<file path="src/rtl/serial_tx_unit.sv">
`default_nettype none
// ============================================================================
// Module   : serial_tx_unit
// Purpose  : Byte-wide write port to UART (8N1, or 8E1 when SERIAL_TX_PARITY_EN
//            is defined) with a small FIFO absorbing bursts from the core.
// Revision : 1.0 - initial release
// ============================================================================
module serial_tx_unit #(
    parameter int CLOCKS_PER_BIT = 543,
    parameter int FIFO_DEPTH     = 16,
    parameter int DATA_WIDTH     = 8
) (
    input  logic                  clk,
    input  logic                  negResetIn,
    input  logic                  serialWE,
    input  logic [DATA_WIDTH-1:0] serialWriteData,
    output logic                  txd,
    output logic                  full,
    output logic                  busy,
    output logic                  overflow
);

    localparam int c_PTR_W  = $clog2(FIFO_DEPTH);
    localparam int c_CNT_W  = c_PTR_W + 1;
    localparam int c_BAUD_W = $clog2(CLOCKS_PER_BIT);
    localparam int c_IDX_W  = (DATA_WIDTH > 1) ? $clog2(DATA_WIDTH) : 1;

    localparam logic [c_BAUD_W-1:0] c_BAUD_RELOAD = c_BAUD_W'(CLOCKS_PER_BIT - 1);
    localparam logic [c_IDX_W-1:0]  c_LAST_BIT    = c_IDX_W'(DATA_WIDTH - 1);
    localparam logic [c_CNT_W-1:0]  c_FULL_COUNT  = c_CNT_W'(FIFO_DEPTH);

    typedef enum logic [2:0] {
        IDLE   = 3'd0,
        START  = 3'd1,
        DATA   = 3'd2,
`ifdef SERIAL_TX_PARITY_EN
        PARITY = 3'd3,
`endif
        STOP   = 3'd4
    } state_t;

    state_t                r_state, w_stateNext;
    logic [c_BAUD_W-1:0]   r_baud, w_baudNext;
    logic [c_IDX_W-1:0]    r_bitIdx, w_bitIdxNext;
    logic [DATA_WIDTH-1:0] r_shift, w_shiftNext;
    logic [c_PTR_W-1:0]    r_rdPtr, r_wrPtr;
    logic [c_CNT_W-1:0]    r_count, w_countNext;
    logic                  r_full;
    logic                  r_overflow;
    logic [DATA_WIDTH-1:0] r_mem [FIFO_DEPTH];
    logic [DATA_WIDTH-1:0] w_head;
    logic                  w_push, w_pop, w_txd;
`ifdef SERIAL_TX_PARITY_EN
    logic                  r_parity, w_parityNext;
`endif

    assign w_push = serialWE && !r_full;
    assign w_head = r_mem[r_rdPtr];

    always_ff @(posedge clk) begin
        if (w_push) begin
            r_mem[r_wrPtr] <= serialWriteData;
        end
    end

    always_comb begin
        w_stateNext  = r_state;
        w_baudNext   = (r_state == IDLE) ? r_baud : r_baud - c_BAUD_W'(1);
        w_bitIdxNext = r_bitIdx;
        w_shiftNext  = r_shift;
        w_pop        = 1'b0;
        w_txd        = 1'b1;
`ifdef SERIAL_TX_PARITY_EN
        w_parityNext = r_parity;
`endif
        case (r_state)
            IDLE: begin
                if (r_count != '0) begin
                    w_pop       = 1'b1;
                    w_shiftNext = w_head;
                    w_baudNext  = c_BAUD_RELOAD;
                    w_stateNext = START;
`ifdef SERIAL_TX_PARITY_EN
                    w_parityNext = ^w_head;
`endif
                end
            end
            START: begin
                w_txd = 1'b0;
                if (r_baud == '0) begin
                    w_baudNext   = c_BAUD_RELOAD;
                    w_bitIdxNext = '0;
                    w_stateNext  = DATA;
                end
            end
            DATA: begin
                w_txd = r_shift[0];
                if (r_baud == '0) begin
                    w_baudNext   = c_BAUD_RELOAD;
                    w_shiftNext  = r_shift >> 1;
                    w_bitIdxNext = r_bitIdx + c_IDX_W'(1);
                    if (r_bitIdx == c_LAST_BIT) begin
`ifdef SERIAL_TX_PARITY_EN
                        w_stateNext = PARITY;
`else
                        w_stateNext = STOP;
`endif
                    end
                end
            end
`ifdef SERIAL_TX_PARITY_EN
            PARITY: begin
                w_txd = r_parity;
                if (r_baud == '0) begin
                    w_baudNext  = c_BAUD_RELOAD;
                    w_stateNext = STOP;
                end
            end
`endif
            STOP: begin
                if (r_baud == '0) begin
                    // Chain straight into the next start bit so frames abut.
                    if (r_count != '0) begin
                        w_pop       = 1'b1;
                        w_shiftNext = w_head;
                        w_baudNext  = c_BAUD_RELOAD;
                        w_stateNext = START;
`ifdef SERIAL_TX_PARITY_EN
                        w_parityNext = ^w_head;
`endif
                    end else begin
                        w_baudNext  = '0;
                        w_stateNext = IDLE;
                    end
                end
            end
            default: begin
                w_stateNext = IDLE;
                w_baudNext  = '0;
            end
        endcase
    end

    always_comb begin
        w_countNext = r_count;
        if (w_push && !w_pop) begin
            w_countNext = r_count + c_CNT_W'(1);
        end else if (!w_push && w_pop) begin
            w_countNext = r_count - c_CNT_W'(1);
        end
    end

    always_ff @(posedge clk or negedge negResetIn) begin
        if (!negResetIn) begin
            r_state    <= IDLE;
            r_baud     <= '0;
            r_bitIdx   <= '0;
            r_shift    <= '0;
            r_rdPtr    <= '0;
            r_wrPtr    <= '0;
            r_count    <= '0;
            r_full     <= 1'b0;
            r_overflow <= 1'b0;
`ifdef SERIAL_TX_PARITY_EN
            r_parity   <= 1'b0;
`endif
        end else begin
            r_state  <= w_stateNext;
            r_baud   <= w_baudNext;
            r_bitIdx <= w_bitIdxNext;
            r_shift  <= w_shiftNext;
            r_count  <= w_countNext;
            r_full   <= (w_countNext == c_FULL_COUNT);
`ifdef SERIAL_TX_PARITY_EN
            r_parity <= w_parityNext;
`endif
            if (w_pop) begin
                r_rdPtr <= r_rdPtr + c_PTR_W'(1);
            end
            if (w_push) begin
                r_wrPtr <= r_wrPtr + c_PTR_W'(1);
            end
            // A write against a full FIFO is lost even if a pop frees space this cycle.
            if (serialWE && r_full) begin
                r_overflow <= 1'b1;
            end
        end
    end

    assign txd      = w_txd;
    assign full     = r_full;
    assign busy     = (r_state != IDLE) || (r_count != '0);
    assign overflow = r_overflow;

endmodule
`default_nettype wire

</file>
<file path="config.mk">
export PLATFORM = ihp-sg13g2
export DESIGN_NAME = serial_tx_unit
export DESIGN_NICKNAME = d
export VERILOG_FILES = /design/src/rtl/serial_tx_unit.sv
export SDC_FILE = /design/constraint.sdc
export NUM_CORES = 1
export LEC_CHECK = 0
export BUFFER_PORTS_ARGS = -buffer_cell sg13g2_buf_4
export CAP_MARGIN = 20
export CORE_ASPECT_RATIO = 0.75
export CORE_MARGIN = 30
export CORE_UTILIZATION = 41
export DETAILED_ROUTE_END_ITERATION = 10
export HOLD_SLACK_MARGIN = 0.1
export PLACE_DENSITY = 0.62
export SKIP_LAST_GASP = 1
export SYNTH_ARGS = -nofsm -noshare
export SYNTH_HDL_FRONTEND = slang
export SYNTH_SLANG_ARGS = --single-unit
</file>
<file path="constraint.sdc">
create_clock -name clk -period 1.68 [get_ports clk]
set_input_delay 0 -clock clk [delete_from_list [all_inputs] [get_ports clk]]
set_output_delay 0 -clock clk [all_outputs]
set_load 0.01 [all_outputs]
</file>
==> results of run 1 <==
power by group:
part | switching [mW] | internal, mW
sequential | 0.629 | 7.56
combinational | 0.790 | 1.41
clock | 1.32 | 2.84
timing repair:
action                                  CTS  global route
endpoints found under the setup margin    0             3
endpoints found under the hold margin    89             0
setup buffers                             0             2
hold buffers                             10             0
kinds of logic after synthesis:
| kind of cell | count (synthesis) | synth area share [%] |
|---|---|---|
| AOI/OAI and AO/OA | 88 | 5.853 |
| muxes | 171 | 25.51 |
| buffers and inverters | 80 | 4.505 |
| DFF | 167 | 54.90 |
| other | 1 | 0.04870 |
| and+or+nand+nor | 128 | 7.828 |
| xor gates and xnor gates | 14 | 1.364 |
metal layers:
| layer | global-route usage, % | up-vias |
|---|---|---|
| Metal4 | 0.06089 | 0 |
| Metal3 | 9.643 | 121 |
| Metal1 | - | 2812 |
| Metal2 | 13.04 | 2476 |
| Metal5 | 0 | - |
worst max-delay path, delay by kind of cell, from the launching register on:
kind	cells	cell delay (ns)
AND/OR/NAND/NOR	3	0.44
AO/OA/AOI/OAI	3	0.41
buffers and inverters	2	0.32
flip-flops	1	0.20
worst paths after layout:
| path | to | cells after the start |
|---|---|---|
| worst max-delay path | full | 8 |
| worst min-delay path | r_mem[0][7] | 3 |
| worst max register to register | full | 8 |
| worst min register to register | r_shift[2] | 2 |
| max in group asynchronous | r_shift[4] | 4 |
| min in group asynchronous | r_wrPtr[1] | 2 |
flip-flops by register name, indices dropped and copies added (netlist names):
register	cells
r_rdPtr	4
r_count	5
r_baud	10
r_mem	128
r_shift	8
r_wrPtr	4
r_bitIdx	3
full	1
r_state	3
overflow	1
final cells by class:
| cell class | count | area, um^2 |
|---|---|---|
| fill | 1937 | 17910 |
| sequential | 167 | 8181 |
| multi-input combinational | 401 | 6044 |
| clock buffer | 49 | 1504 |
| timing repair buffer | 102 | 1045 |
| tie | 128 | 929.0 |
| inverter | 15 | 81.65 |
| clock inverter | 7 | 38.10 |
cell usage in the layout, fill, tap and decap left out, types with 6 or more instances in the layout:
cell type,synthesis,routed
a21oi_1,23,23
a221oi_1,8,8
a22oi_1,11,11
and2_1,6,6
buf_1,42,62
buf_16,0,16
buf_2,14,9
buf_4,6,16
buf_8,3,38
dfrbpq_1,167,167
dlygate4sd3_1,0,10
inv_1,15,22
mux2_1,136,136
mux4_1,35,35
nand2_1,28,28
nand2b_1,8,8
nand3_1,10,10
nor2_1,30,30
nor2b_1,6,6
o21ai_1,43,43
or2_1,9,9
tiehi,1,128
xnor2_1,9,9
through the flow:
step	hold slack, ns	setup WS (ns)	power (mW)
after global routing	0.1520	0.01861	15.10
after floorplan	0.09701	0.4394	9.769
after global placement	0.1997	0.1792	10.30
after detailed placement	0.2024	0.1752	10.40
final	0.2052	0.1466	14.55
after CTS	0.1802	0.1315	14.61
==> results.toml, run 1 <==
[outcome]
outcome = "complete, but fails checks"
violations = "fanout limit"

[floorplanning]
num_tap_cells = 0
core_um2 = 35730
die_area_um2 = 63070
die_x_um = 280.2
initial_utilization_pct = 41.71
die_y_um = 225.1
core.rowCount = 43
io_pins = 15

[global_routing]
overflow = 0
grt_pass1_vias = 5886
antenna_found_initial = 0
track_usage_pct = 5.610
grt_pass1_wl_um = 40820
grt_max_degree = 17

[place]
dpl_cell_area_um2 = 16090
dp.cells = 801
dp.final_hpwl_um = 19260
port_buffers = 14
place_congestion = 0.4790

[detailed_routing]
dr_total_vias = 5409
ant_nets = 0
metal4WireLength_um = 690
wl_metal2_um = 13260
metal3_length_um = 12360
wl_per_cell_um = 30.27
drtIter0Drc = 249
drt-pass1-iter-count = 5
viasPerCell = 6.224
top_layer = "Metal4"
drc = 0
routed_wl_um = 26300

[synth]
synth_area_leaders = "dfrbpq_1 (55%), mux2_1 (17%), mux4_1 (8.9%), o21ai_1 (2.6%), buf_1 (2.0%)"
synth_cells = 649
yosysMostFrequentCell = "dfrbpq_1"
syn_area_um2 = 14900
synth_top_area_share_pct = 54.90
post_synth.cell_area_avg_um2 = 22.96
synthFlopType = "dfrbpq_1"
synth_common_cells = "dfrbpq_1 (167), mux2_1 (136), o21ai_1 (43)"
ys_types = 35
yosysTopAreaCell = "dfrbpq_1"
yosys_warnings = 1
ys_ff_latch = 167
yosysSeqAreaShare_pct = 54.90

[clock_network]
cts_buffers = 49
clk_pin_slew_worst_paths_ns = 0.03
cts_buffer_depth = 3
cts-htree-levels = 5
cts_resized = 0
cts_tree = "done"
cts-root-buf = "buf_8"
cts.sinks = 167
clk_latency_ns = 0.38

[critical_path]
cp-end-kind = "flop"
critPathArrivalTime_ns = 1.75
critPathLaunch = "r_baud[6]"
crit_chain = "nor4_2, nand3_1, buf_4, a221oi_1, buf_1, nor3_1, o21ai_1, a221oi_1"
crit_top_cell = "a221oi_1"
critPathRequiredTime_ns = 1.90
reg2reg_from = "r_baud[6]"
cp-start-kind = "flop"
worst-setup-path-type = "reg -> reg"
r2r_slack_ns = 0.15
slowest_stage = "nor4_2"
worst-path-max-fanout = 7
max_stage_delay_ns = 0.22

[layout]
synthToLayoutAreaGrowth_pct = 19.59
drive_gt1_share_pct = 10.36
fin_util_pct = 49.88
n_antenna_cell = 0
fin_area_um2 = 17820
nets = 875
final_cells = 869

[timing]
skew_ns = 0.02247
slew_violations = 0
worst_slew_pin_slew_ns = 0.3450
setup_viol_count_final = 0
min_period_ns = 1.533
hold_viol_final = 0
slew-limit-headroom_pct = 86.24
rsz0062_at_grt = "false"
period_share_pct = 91.28
fanout_violations = 1
finalSetupTns_ns = 0
max_clock_freq_mhz = 652.1

[flow_run]
max-cap-violations = 0

[worst_hold_path]
min_from = "serialWriteData[7]"
hold_path_class = "in -> reg"

[pwr]
p_leak_nw = 1245
power_density_nw_per_um2 = 816.1
vdd.ir_drop.worst_uv = 10830
No activity file was read; power rests on OpenSTA's default activity.
==> run 2, diff against run 1 <==
- CORE_ASPECT_RATIO: 0.75 -> 1.1
==> run 2 against run 1 <==
Against the previous run: the flow still finishes with violations (fanout limit); register-to-register slack worse by 0.03 ns; clock skew is 0.011 ns lower; clock power hardly changed; final cell count is 0.92% lower; first-iteration DRC count is 13% higher; die area is 0.34% lower; sequential cell count stayed put; highest routed layer is now Metal5.
==> results.toml, run 2 (same netlist as run 1, synthesis figures left out) <==
[place]
place_ws_ns = 0.1160
place_congestion = 0.4573
dp.cells = 795
dpl_cell_area_um2 = 15980
port_buffers = 14
dp.final_hpwl_um = 18730

[timing]
skew_ns = 0.01194
setup_ws_ns = 0.1171
setup_viol_count_final = 0
slew_violations = 0
fanout_violations = 1
rsz0062_at_grt = "false"
hold_viol_final = 0
max_clock_freq_mhz = 639.8
period_share_pct = 93.03
min_period_ns = 1.563
worst_slew_pin_slew_ns = 0.3852
whs_ns = 0.2009
slew-limit-headroom_pct = 84.64
finalSetupTns_ns = 0

[pwr]
vdd.ir_drop.worst_uv = 7240
power_density_nw_per_um2 = 816.0
p_leak_nw = 1253
finalPower_mw = 14.44

[layout]
final_cell_mix = "dfrbpq_1 (167), mux2_1 (136), tiehi (128)"
drive_gt1_share_pct = 10.34
largest_registers = "r_mem: 128 flops, r_baud: 10 flops, r_shift: 8 flops"
mostFrequentLayoutCell = "dfrbpq_1"
synthToLayoutAreaGrowth_pct = 18.70
nets = 867
regMostFlops = "r_mem"
largest_reg_flops = 128
fin_area_um2 = 17690
fin_util_pct = 49.60
n_antenna_cell = 0
final_cells = 861

[critical_path]
timing.rr.end = "r_mem[15][0]"
critPathLaunch = "full"
critPathArrivalTime_ns = 1.82
worst-path-max-fanout = 8
cp-endpoint = "r_mem[15][0]"
critPathRequiredTime_ns = 1.93
cp-start-kind = "flop"
worst-setup-path-type = "reg -> reg"
r2r_cells = 5
reg2reg_from = "full"
cp-end-kind = "flop"
r2r_slack_ns = 0.12

[detailed_routing]
drc = 0
wl_per_cell_um = 29.33
drtIter0Drc = 282
drt-pass1-iter-count = 4
viasPerCell = 6.317
dr_total_vias = 5439
ant_nets = 0
routed_wl_um = 25260

[outcome]
violations = "fanout limit"
outcome = "complete, but fails checks"

[global_routing]
grt_pass1_wl_um = 40210
track_usage_pct = 5.497
busiest_layer = "Metal2"
metal3_usage_pct = 8.243
gr-usage-metal2_pct = 14.33
grt_pass1_vias = 5771
antenna_found_initial = 0
grt_max_degree = 17
overflow = 0
grtUsagemetal4_pct = 0.006795

[floorplanning]
core.rowCount = 52
die_x_um = 241.8
die_area_um2 = 62850
num_tap_cells = 0
core_um2 = 35660
die_y_um = 260.0
io_pins = 15
initial_utilization_pct = 41.79

[worst_hold_path]
min_from = "serialWE"
hold_path_class = "in -> reg"

[clock_network]
cts_buffers = 49
cts_resized = 0
cts-root-buf = "buf_8"
cts-htree-levels = 5
clk_pin_slew_worst_paths_ns = 0.03
cts_tree = "done"
cts_hold_buf = 10
cts.sinks = 167
clk_latency_ns = 0.38
cts_buffer_depth = 3
cts_setup_buffers = 0

[flow_run]
max-cap-violations = 0
## run 2: worst min-delay path by stage
stage / end / depth (start not counted)
5_1_grt: r_mem[1][0] / 3
3_5_place_dp: r_mem[1][0] / 2
3_3_place_gp: overflow / 2
2_1_floorplan: full / 0
4_1_cts: r_mem[1][0] / 3
6_report: overflow / 3
## run 2: routing by layer
| layer | share of wire, % | wire [um] |
|---|---|---|
| Metal2 | 56 | 14230 |
| Metal3 | 41 | 10320 |
| Metal4 | 2.8 | 695 |
| Metal5 | 0.048 | 12 |
## run 2: critical path, cell delays in order, from the launching register on
cell	delay, ns
dfrbpq_1	0.21
nor2b_1	0.26
nand3_1	0.33
nor2_1	0.12
buf_1	0.30
mux2_1	0.23
## run 2: area by class of cell
class,count,area [um^2]
clock inverter,7,38.10
fill,1905,17970
inverter,15,81.65
sequential,167,8181
multi-input combinational,401,6044
timing repair buffer,94,912.6
clock buffer,49,1504
tie,128,929.0
## run 2: where the power goes
part	switching [mW]	total, mW	internal, mW
Combinational	0.753	2.15	1.39
Sequential	0.595	8.16	7.56
Clock	1.29	4.13	2.84
==> run 3, diff against run 2 <==
==> constraint.sdc (replaced) <==
create_clock -name clk -period 1.68 [get_ports clk]
set_input_delay 0.168 -clock clk [delete_from_list [all_inputs] [get_ports clk]]
set_output_delay 0.168 -clock clk [all_outputs]
set_load 0.01 [all_outputs]
==> run 3 against run 2 <==
Against the previous run: the run still ends with fanout limit unresolved; final cell count is 1.0% higher; critical path depth stayed put; non-clock buffer count is 9 higher; sequential power hardly changed; sequential cell count stayed put; clock power hardly changed; sequential share of layout area is 0.24 points lower; global-route usage is 0.10 points lower; combinational power hardly changed; largest cell class unchanged.
==> results.toml, run 3 (same netlist as run 1, synthesis figures left out) <==
[clock_network]
cts_resized = 0
clk_pin_slew_worst_paths_ns = 0.02
cts.sinks = 167
clk_latency_ns = 0.37
cts_buffer_depth = 3
cts-root-buf = "buf_8"
cts_buffers = 49
cts-htree-levels = 5
cts_tree = "done"

[critical_path]
cp-end-kind = "output port"
max_stage_delay_ns = 0.28
critical_path.top_delay_family = "buffers and inverters"
crit_chain = "buf_1, buf_1, nor3_1, o21ai_1, buf_4"
worst-path-max-fanout = 8
critPathRequiredTime_ns = 1.51
slowest_stage = "dfrbpq_1"
cp-start-kind = "flop"
critPathArrivalTime_ns = 1.37
worst-setup-path-type = "reg -> out"
cp_num_buf_inv = 3
crit_top_cell = "buf_1"

[global_routing]
antenna_found_initial = 0
grt_max_degree = 17
overflow = 0
track_usage_pct = 5.397
grt_pass1_vias = 5792
grt_pass1_wl_um = 39570

[layout]
final_cell_mix = "dfrbpq_1 (167), mux2_1 (136), tiehi (128)"
mostFrequentLayoutCell = "dfrbpq_1"
regMostFlops = "r_mem"
n_fill_cell = 1935
final-seq-area_um2 = 8181
multi_input_comb_area_um2 = 6044
drive_gt1_share_pct = 10.23
largest_registers = "r_mem: 128 flops, r_baud: 10 flops, r_shift: 8 flops"
largest_reg_flops = 128
final_cells = 870
nets = 876
synthToLayoutAreaGrowth_pct = 19.31
n_antenna_cell = 0

[pwr]
p_leak_nw = 1243
power_density_nw_per_um2 = 813.8
vdd.ir_drop.worst_uv = 6643

[timing]
min_period_ns = 1.535
worst_slew_pin_slew_ns = 0.3817
skew_ns = 0.008060
fanout_violations = 1
slew-limit-headroom_pct = 84.78
setup_viol_count_final = 0
slew_violations = 0
hold_viol_final = 0
finalSetupTns_ns = 0
max_clock_freq_mhz = 651.6
period_share_pct = 91.35
rsz0062_at_grt = "false"

[flow_run]
max-cap-violations = 0

[place]
place_congestion = 0.4602
port_buffers = 14
dp.final_hpwl_um = 18510
dp.cells = 807

[floorplanning]
initial_utilization_pct = 41.79
die_y_um = 260.0
core_um2 = 35660
die_area_um2 = 62850
core.rowCount = 52
die_x_um = 241.8
io_pins = 15
num_tap_cells = 0

[detailed_routing]
ant_nets = 0
viasPerCell = 6.277
dr_total_vias = 5461
wl_per_cell_um = 28.94
drt-pass1-iter-count = 4
drtIter0Drc = 360
drc = 0
routed_wl_um = 25180

[outcome]
violations = "fanout limit"
outcome = "complete, but fails checks"

[worst_hold_path]
hold_path_class = "in -> reg"
-- run 3: layout make-up --
class | count | share of cell area [%]
clock buffer | 49 | 8.459
multi-input combinational | 401 | 33.99
timing repair buffer | 103 | 5.643
inverter | 15 | 0.4592
sequential | 167 | 46.01
tie | 128 | 5.224
clock inverter | 7 | 0.2143
-- run 3: per-stage QoR --
step	setup WS [ns]	area (um^2)	utilization (%)	power, mW	hold slack, ns
6_report	0.1453	17780	49.86	14.47	0.1639
3_5_place_dp	0.1695	16120	45.21	10.36	0.2797
2_1_floorplan	0.4394	15830	-	9.769	0.2625
5_1_grt	0.01711	17780	49.86	15.02	0.1472
3_3_place_gp	0.1720	16120	45.21	10.25	0.2732
4_1_cts	0.1416	17780	49.86	14.55	0.1505
-- run 3: repair_timing --
item / in CTS / in global routing
hold endpoints to repair: 14 / 0
hold buffers: 7 / 0
setup buffers: 0 / 0
-- run 3: path summary, 6_finish.rpt --
kind / from / end / slack, ns / cells after the start
setup / recovery: r_state[0] / txd / 0.15 / 5
hold / removal: serialWriteData[7] / r_mem[14][7] / 0.16 / 3
setup reg to reg: r_baud[8] / full / 0.19 / 6
hold reg to reg: r_shift[6] / r_shift[6] / 0.29 / 2
max in group asynchronous: negResetIn / r_wrPtr[2] / 0.76 / 4
min in group asynchronous: negResetIn / r_bitIdx[1] / 0.36 / 2
-- run 3: worst reg2reg max path, stage delays in order, from the launching register on --
cell and delay (ns):
dfrbpq_1 0.20, nor4_2 0.19, nand3_1 0.20, a221oi_1 0.38, mux2_1 0.20, xor2_1 0.08
a221oi_1 0.10
-- run 3: metal layers --
metal / routed length, um / track usage (%) / vias up
Metal5: 0 / 0 / -
Metal4: 666 / 0.1563 / 0
Metal3: 10460 / 8.118 / 123
Metal2: 14060 / 13.89 / 2528
Metal1: - / - / 2810
-- run 3: report_power, final --
part           switching [mW]  internal (mW)
sequential              0.610           7.56
combinational           0.761           1.39
clock                    1.30           2.83
total                    2.67           11.8
